### config.mk
export PLATFORM = asap7
export DESIGN_NAME = alu_issue_wb
export DESIGN_NICKNAME = d
export VERILOG_FILES = /design/src/rtl/alu_pkg.sv /design/src/rtl/alu_issue_wb_regfile.sv /design/src/rtl/alu_issue_wb.sv
export SDC_FILE = /design/constraint.sdc
export NUM_CORES = 1
export LEC_CHECK = 0
export BUFFER_PORTS_ARGS = -buffer_cell BUFx2_ASAP7_75t_R
export CAP_MARGIN = 20
export CORE_UTILIZATION = 56
export CORNER = BC
export DETAILED_ROUTE_END_ITERATION = 10
export GPL_ROUTABILITY_DRIVEN = 1
export GPL_TIMING_DRIVEN = 0
export PLACE_DENSITY = 0.82
export SETUP_SLACK_MARGIN = 50.0
export SLEW_MARGIN = 20
export SYNTH_ARGS = -nofsm -noshare
export SYNTH_HDL_FRONTEND = slang
export SYNTH_SLANG_ARGS = --single-unit
export TNS_END_PERCENT = 5
### constraint.sdc
# times in ps, capacitances in fF
create_clock -name clk -period 356 [get_ports clk]
set_input_delay 71.2 -clock clk [delete_from_list [all_inputs] [get_ports clk]]
set_output_delay 71.2 -clock clk [all_outputs]
set_load 10 [all_outputs]
### src/rtl/alu_pkg.sv
// alu_pkg
// Shared definitions for the ALU issue/writeback slice: datapath width,
// ALU latency, control-word bit positions and the in-flight tracker entry.
// Imported by regfile_nr and alu_issue_wb.
package alu_pkg;

  localparam int W      = 8;
  localparam int LAT    = 2;
  localparam int NREG   = 4;
  localparam int AW     = $clog2(NREG);
  localparam int CTRL_W = 4;

  // Control-word bit positions understood by the pipelined ALU.
  localparam int CTRL_MUL_SEL = 0;
  localparam int CTRL_BHI     = 1;
  localparam int CTRL_SUB     = 2;

  // One slot of the in-flight tracker: which register the op will write
  // and the control word it was issued with (for echo checking).
  typedef struct packed {
    logic              valid;
    logic [AW-1:0]     rd;
    logic [CTRL_W-1:0] ctrl;
  } trk_entry_t;

  // Add/sub ops are the only ones whose carry-out is architecturally kept.
  function automatic logic ctrl_is_addsub(input logic [CTRL_W-1:0] ctrl);
    return !ctrl[CTRL_MUL_SEL];
  endfunction

endpackage

### src/rtl/alu_issue_wb_regfile.sv
// regfile_nr
// NREG x W register file with asynchronous active-low reset.
// Ports:
//   clk, rst_n            clock / async reset (clears every register)
//   we, waddr, wdata      single write port, written on the rising edge
//   raddr1/rdata1         issue read port for operand A (combinational)
//   raddr2/rdata2         issue read port for operand B (combinational)
//   dbg_addr/dbg_data     debug read port (combinational)
module regfile_nr
  import alu_pkg::*;
#(
  parameter int W    = alu_pkg::W,
  parameter int NREG = alu_pkg::NREG,
  localparam int RA_W = $clog2(NREG)
) (
  input  logic            clk,
  input  logic            rst_n,
  input  logic            we,
  input  logic [RA_W-1:0] waddr,
  input  logic [W-1:0]    wdata,
  input  logic [RA_W-1:0] raddr1,
  output logic [W-1:0]    rdata1,
  input  logic [RA_W-1:0] raddr2,
  output logic [W-1:0]    rdata2,
  input  logic [RA_W-1:0] dbg_addr,
  output logic [W-1:0]    dbg_data
);

  logic [NREG-1:0][W-1:0] regs_q;
  logic [NREG-1:0][W-1:0] regs_d;

  always_comb begin
    regs_d = regs_q;
    if (we) begin
      regs_d[waddr] = wdata;
    end
  end

  always_ff @(posedge clk or negedge rst_n) begin
    if (!rst_n) begin
      regs_q <= '0;
    end else begin
      regs_q <= regs_d;
    end
  end

  // Reads see only values committed at earlier edges; the issue logic's
  // hazard stall guarantees no read ever needs a same-edge write.
  assign rdata1   = regs_q[raddr1];
  assign rdata2   = regs_q[raddr2];
  assign dbg_data = regs_q[dbg_addr];

endmodule

### src/rtl/alu_issue_wb.sv
// alu_issue_wb
// In-order issue and writeback controller for a pipelined W-bit ALU.
// Instructions name two source registers and a destination; operands are
// read from the internal register file and registered onto the ALU inputs.
// A shift-register tracker of depth LAT+1 follows each op through the ALU
// and retires the result into the register file when it reaches the tail.
// Ports:
//   clk, rst_n                       clock / async active-low reset
//   instr_valid/instr_ready          issue handshake
//   instr_ctrl, instr_rs1/rs2/rd     instruction fields
//   alu_a, alu_b, alu_ctrl           registered ALU inputs
//   alu_result, alu_cout             ALU outputs
//   alu_ctrl_ret                     control word echoed by the ALU
//   wb_valid, wb_rd, wb_data         one-cycle writeback report
//   carry_flag                       carry of last retired add/sub
//   ctrl_err                         sticky echo-mismatch flag
//   busy                             any op in flight
//   dbg_addr/dbg_data                debug register read
module alu_issue_wb
  import alu_pkg::*;
#(
  parameter int W    = alu_pkg::W,
  parameter int NREG = alu_pkg::NREG,
  parameter int LAT  = alu_pkg::LAT,
  localparam int RA_W = $clog2(NREG)
) (
  input  logic            clk,
  input  logic            rst_n,
  input  logic            instr_valid,
  output logic            instr_ready,
  input  logic [3:0]      instr_ctrl,
  input  logic [RA_W-1:0] instr_rs1,
  input  logic [RA_W-1:0] instr_rs2,
  input  logic [RA_W-1:0] instr_rd,
  output logic [W-1:0]    alu_a,
  output logic [W-1:0]    alu_b,
  output logic [3:0]      alu_ctrl,
  input  logic [W-1:0]    alu_result,
  input  logic            alu_cout,
  input  logic [3:0]      alu_ctrl_ret,
  output logic            wb_valid,
  output logic [RA_W-1:0] wb_rd,
  output logic [W-1:0]    wb_data,
  output logic            carry_flag,
  output logic            ctrl_err,
  output logic            busy,
  input  logic [RA_W-1:0] dbg_addr,
  output logic [W-1:0]    dbg_data
);

  // One extra slot beyond the ALU latency: the op sits in the tail during
  // the cycle its result is stable, and retires at the following edge.
  localparam int D = LAT + 1;

  trk_entry_t [D-1:0] trk_q;
  trk_entry_t [D-1:0] trk_d;
  trk_entry_t         tail;

  logic [W-1:0]    alu_a_q, alu_a_d;
  logic [W-1:0]    alu_b_q, alu_b_d;
  logic [3:0]      alu_ctrl_q, alu_ctrl_d;
  logic            wb_valid_q, wb_valid_d;
  logic [RA_W-1:0] wb_rd_q, wb_rd_d;
  logic [W-1:0]    wb_data_q, wb_data_d;
  logic            carry_q, carry_d;
  logic            err_q, err_d;

  logic            hazard;
  logic            issue;
  logic [W-1:0]    rs1_data;
  logic [W-1:0]    rs2_data;

  assign tail = trk_q[D-1];

  regfile_nr #(
    .W    (W),
    .NREG (NREG)
  ) u_regfile (
    .clk      (clk),
    .rst_n    (rst_n),
    .we       (tail.valid),
    .waddr    (tail.rd),
    .wdata    (alu_result),
    .raddr1   (instr_rs1),
    .rdata1   (rs1_data),
    .raddr2   (instr_rs2),
    .rdata2   (rs2_data),
    .dbg_addr (dbg_addr),
    .dbg_data (dbg_data)
  );

  // RAW check against every live slot, including the tail that retires at
  // this very edge: there is no bypass, so the reader waits one more edge
  // for the register file to hold the new value.
  always_comb begin
    hazard = 1'b0;
    for (int i = 0; i < D; i++) begin
      if (trk_q[i].valid &&
          ((trk_q[i].rd == instr_rs1) || (trk_q[i].rd == instr_rs2))) begin
        hazard = 1'b1;
      end
    end
  end

  assign instr_ready = !hazard;
  assign issue       = instr_valid && instr_ready;

  always_comb begin
    busy = 1'b0;
    for (int i = 0; i < D; i++) begin
      busy = busy | trk_q[i].valid;
    end
  end

  // The tracker shifts every clock; a bubble enters when nothing issues.
  always_comb begin
    trk_d[0] = '0;
    if (issue) begin
      trk_d[0].valid = 1'b1;
      trk_d[0].rd    = instr_rd;
      trk_d[0].ctrl  = instr_ctrl;
    end
    for (int i = 1; i < D; i++) begin
      trk_d[i] = trk_q[i-1];
    end
  end

  // Operands hold when idle; the ALU keeps recomputing the last op, which
  // is harmless because the matching tracker slot is invalid.
  always_comb begin
    alu_a_d    = alu_a_q;
    alu_b_d    = alu_b_q;
    alu_ctrl_d = alu_ctrl_q;
    if (issue) begin
      alu_a_d    = rs1_data;
      alu_b_d    = rs2_data;
      alu_ctrl_d = instr_ctrl;
    end
  end

  always_comb begin
    wb_valid_d = tail.valid;
    wb_rd_d    = wb_rd_q;
    wb_data_d  = wb_data_q;
    carry_d    = carry_q;
    err_d      = err_q;
    if (tail.valid) begin
      wb_rd_d   = tail.rd;
      wb_data_d = alu_result;
      if (ctrl_is_addsub(tail.ctrl)) begin
        carry_d = alu_cout;
      end
      if (alu_ctrl_ret != tail.ctrl) begin
        err_d = 1'b1;
      end
    end
  end

  always_ff @(posedge clk or negedge rst_n) begin
    if (!rst_n) begin
      trk_q      <= '0;
      alu_a_q    <= '0;
      alu_b_q    <= '0;
      alu_ctrl_q <= '0;
      wb_valid_q <= 1'b0;
      wb_rd_q    <= '0;
      wb_data_q  <= '0;
      carry_q    <= 1'b0;
      err_q      <= 1'b0;
    end else begin
      trk_q      <= trk_d;
      alu_a_q    <= alu_a_d;
      alu_b_q    <= alu_b_d;
      alu_ctrl_q <= alu_ctrl_d;
      wb_valid_q <= wb_valid_d;
      wb_rd_q    <= wb_rd_d;
      wb_data_q  <= wb_data_d;
      carry_q    <= carry_d;
      err_q      <= err_d;
    end
  end

  assign alu_a      = alu_a_q;
  assign alu_b      = alu_b_q;
  assign alu_ctrl   = alu_ctrl_q;
  assign wb_valid   = wb_valid_q;
  assign wb_rd      = wb_rd_q;
  assign wb_data    = wb_data_q;
  assign carry_flag = carry_q;
  assign ctrl_err   = err_q;

endmodule

==> results.toml <==
[pwr]
worst_supply_voltage_drop_on_vdd_v = 0.0111
comb_power_share = 0.533
pwr-share-seq = 0.351
p_int_w = 0.00103
switchingPower_w = 0.000845
sw_frac_of_total = 0.450
power-per-cell-area_mw_per_mm2 = 23900
leak_pwr_nw = 36.0
clock_power_share = 0.116

[die]
die_width_um = 12.8
die_height_um = 12.8
floorplan.initialDensity = 0.577
core_region_area_um2 = 113
io_pins = 71
rows = 39
die_area_um2 = 164

[critical_path]
rr_startpoint = "wb_valid_d"
critical-path-max-stage-delay_ps = 55
category_of_the_most_critical_setup_path = "reg2out"
reg2reg_slack_ps = 153
worstPathCellList = "XOR2x2, AOI22x1, OA222x2, BUFx4f, BUFx2"
worstPathRequired_ps = 285
timing.critical_path.buf_inv = 2
reg2reg_depth = 6
critPathMaxFanout = 10
critical_path.endpoint_type = "output port"
slowest_stage = "DFFASRHQNx1_ASAP7_75t_R"
crit_family = "flip-flops"
start_kind = "flip-flop"
worstPathArrival_ps = 226
r2r_end = "u_regfile.regs_q[0]"

[hold_path]
hold_path.class = "reg2reg"
timing.hold.worst.start = "trk_d[8]"
holdPathStages = 1
worst_hold_path.endpoint = "trk_d[15]"

[layout]
num-fill-cells = 580
multi_input_combinational_cell_area_um2 = 26.9
final_instance_area_um2 = 78.6
design.final.nets = 661
seqCellArea_um2 = 32.6
area_growth_syn_to_layout_pct = 20.4
diodes_inserted = 0
final_layout_size_suffix_gt1_frac = 0.304

[synth]
synth-compound-area-share = 0.230
yosys_register_bits = 86
main_combinational_cell_family_by_area_after_synthesis = "compound AO/OA/AOI/OAI gates"
number_of_unique_standard_cell_types_used_by_synthesis = 23
netlist_top_cells_area = "DFFASRHQNx1_ASAP7_75t_R, AO21x1_ASAP7_75t_R, NOR2x1_ASAP7_75t_R"
synth_common_cells = "AO21x1_ASAP7_75t_R, DFFASRHQNx1_ASAP7_75t_R, INVx1_ASAP7_75t_R"
synth_top_area_frac = 0.499
postSynthAreaPerCell_um2 = 0.140
synthesis.yosys.warnings = 1
dominantRegCellSynth = "DFFASRHQNx1_ASAP7_75t_R"
synth_area_leader_cell = "DFFASRHQNx1_ASAP7_75t_R"
proportion_of_register_bits_with_asynchronous_set_or_reset_after_synthesis = 1.00
synth_most_common_cell = "AO21x1_ASAP7_75t_R"
syn_inst = 466
synth.yosys.seq_area_share = 0.499
synth-simple-area-share = 0.143
yosys.area_share.adder = 0
netlist_area_um2 = 65.3
synth_xor_area_frac = 0.0397

[run]
maxCapViolations = 0

[cts]
h_tree_levels = 3
tritoncts_clock_tree = "built"
clk_pin_slew_worst_paths_ps = 22
cts.root.buffer_cell = "BUFx4_ASAP7_75t_R"
numClockSinks = 86
clkLatencyLatePin_ps = 49
cts_resized = 0
cts_inserted_buffers = 9
holdBufCountCts = 0
cts.path.max_buffers = 2
post_cts.repair.setup_buffers = 2

[global_routing]
grt.overflow.total = 0
grt_pass1_vias = 4366
grt_start_max_net_pins = 36
grt_pass1_wl_um = 2140
grt.total_usage = 0.102

[placed_design]
place_hpwl_um = 1010
routabilityCongestion = 0.599
post_dp_cell_area_um2 = 76.8
portBuffers = 67

[detailed_routing]
routed_wirelength_um = 1340
routedWlPerCell_um = 1.87
detail_route.drc_violations = 0
ant_nets = 0
per_cell_via_count_in_the_routed_design = 6.61
first_iter_violations = 115
drt-pass1-iter-count = 4
vias = 4734

[timing]
clock_skew_ps = 3.86
hold_violations = 0
setup_total_negative_slack_ps = 0
finalCriticalPeriod_ps = 297
timing.max_slew.rel_slack = 0.768
finalHoldWorstSlack_ps = 27.9
achievable-frequency_mhz = 3360
report.final.setup_viol = 0
fin_max_slew_vios = 0
timing.final.crit_share = 0.836
rsz_0062_raised_after_global_routing = "no"
measured_slew_at_the_worst_slew_check_pin_ps = 74.4

[outcome]
outcome = "complete, no violations"
[layer usage]
layer  track usage  part of all wire  wire (µm)  vias up
M7               0                 0          0        -
M6               0                 0          0        0
M5          0.0298             0.033         44        2
M4          0.0306              0.12        164       52
M3           0.200              0.49        654      360
M2           0.241              0.35        474     2575
M1               -                 -          -     1745
[flip-flops by register name, indices dropped and copies added, names as in the netlist]
signal / cells
alu_a: 8
alu_b: 8
alu_ctrl: 4
carry_flag: 1
ctrl_err: 1
tail: 6
trk_d: 14
u_regfile.regs_q: 32
wb_data: 8
wb_rd: 2
wb_valid: 1
wb_valid_d: 1
[through the flow]
step / std cells / total power (W) / util / setup WS [ps]
global route: 716 / 0.00194 / 0.695 / 51.5
global placement: 696 / 0.00165 / 0.673 / 60.5
CTS: 716 / 0.00188 / 0.695 / 57.8
detailed placement: 698 / 0.00167 / 0.679 / 59.4
finish: 716 / 0.00188 / 0.695 / 58.5
floorplan: 551 / 0.00148 / - / 108
[power by group through the flow]
stage,logic [W],clock network [W],registers (W)
6_report,0.00100,0.000219,0.000660
5_1_grt,0.00104,0.000231,0.000668
3_5_place_dp,0.000996,0,0.000671
4_1_cts,0.00100,0.000220,0.000659
3_3_place_gp,0.000984,0,0.000670
2_1_floorplan,0.000830,0,0.000654
[layout make-up]
class / count / area share
Multi-Input combinational cell: 277 / 0.343
Timing Repair Buffer: 71 / 0.0725
Buffer: 31 / 0.0332
Clock buffer: 10 / 0.0139
Clock inverter: 6 / 0.00668
Tap cell: 78 / 0.0289
Tie cell: 86 / 0.0478
Inverter: 71 / 0.0395
Sequential cell: 86 / 0.415
[cells in the final DEF, fill, tap and decap left out]
cell type,Yosys,routed
BUFx2_ASAP7_75t_R,23,90
XNOR2x2_ASAP7_75t_R,4,4
INVx3_ASAP7_75t_R,0,2
DFFASRHQNx1_ASAP7_75t_R,86,86
BUFx16f_ASAP7_75t_R,0,2
INVx4_ASAP7_75t_R,0,2
XOR2x1_ASAP7_75t_R,2,2
INVx1_ASAP7_75t_R,71,71
OA222x2_ASAP7_75t_R,1,1
NAND2x1_ASAP7_75t_R,36,36
AO21x2_ASAP7_75t_R,1,1
BUFx4_ASAP7_75t_R,0,9
AOI22x1_ASAP7_75t_R,3,3
AND3x4_ASAP7_75t_R,1,1
INVx5_ASAP7_75t_R,0,2
OR3x1_ASAP7_75t_R,1,1
XOR2x2_ASAP7_75t_R,10,10
BUFx6f_ASAP7_75t_R,2,2
AO21x1_ASAP7_75t_R,100,100
AND2x2_ASAP7_75t_R,8,8
TIEHIx1_ASAP7_75t_R,1,86
AND3x1_ASAP7_75t_R,10,10
BUFx4f_ASAP7_75t_R,4,4
BUFx8_ASAP7_75t_R,0,1
OR4x1_ASAP7_75t_R,2,2
BUFx3_ASAP7_75t_R,2,4
NOR2x1_ASAP7_75t_R,47,47
OA21x2_ASAP7_75t_R,27,27
OA211x2_ASAP7_75t_R,24,24
[worst max-delay path by stage]
stage	start	endpoint	slack, ps	cells past startpoint
5_1_grt	tail[4]	instr_ready	52	5
4_1_cts	trk_d[12]	instr_ready	58	5
3_5_place_dp	instr_rs2[0]	instr_ready	59	7
6_report	trk_d[12]	instr_ready	59	5
3_3_place_gp	instr_rs2[0]	instr_ready	61	7
2_1_floorplan	instr_rs2[0]	instr_ready	108	5
[logic make-up after synthesis]
kind of cell,count (synthesis)
compound gates,156
simple gates,105
buf+inv,102
flops,86
xor+xnor,16
other cells,1
[worst reg2reg max path: cells and delay by family, from the launching register on]
| family | cells | stage delay [ps] |
|---|---|---|
| buffers and inverters | 4 | 104 |
| AOI/OAI and AO/OA | 1 | 23 |
| and+or+nand+nor | 1 | 23 |
| DFF | 1 | 41 |
Power figures use the tool's default switching activity.
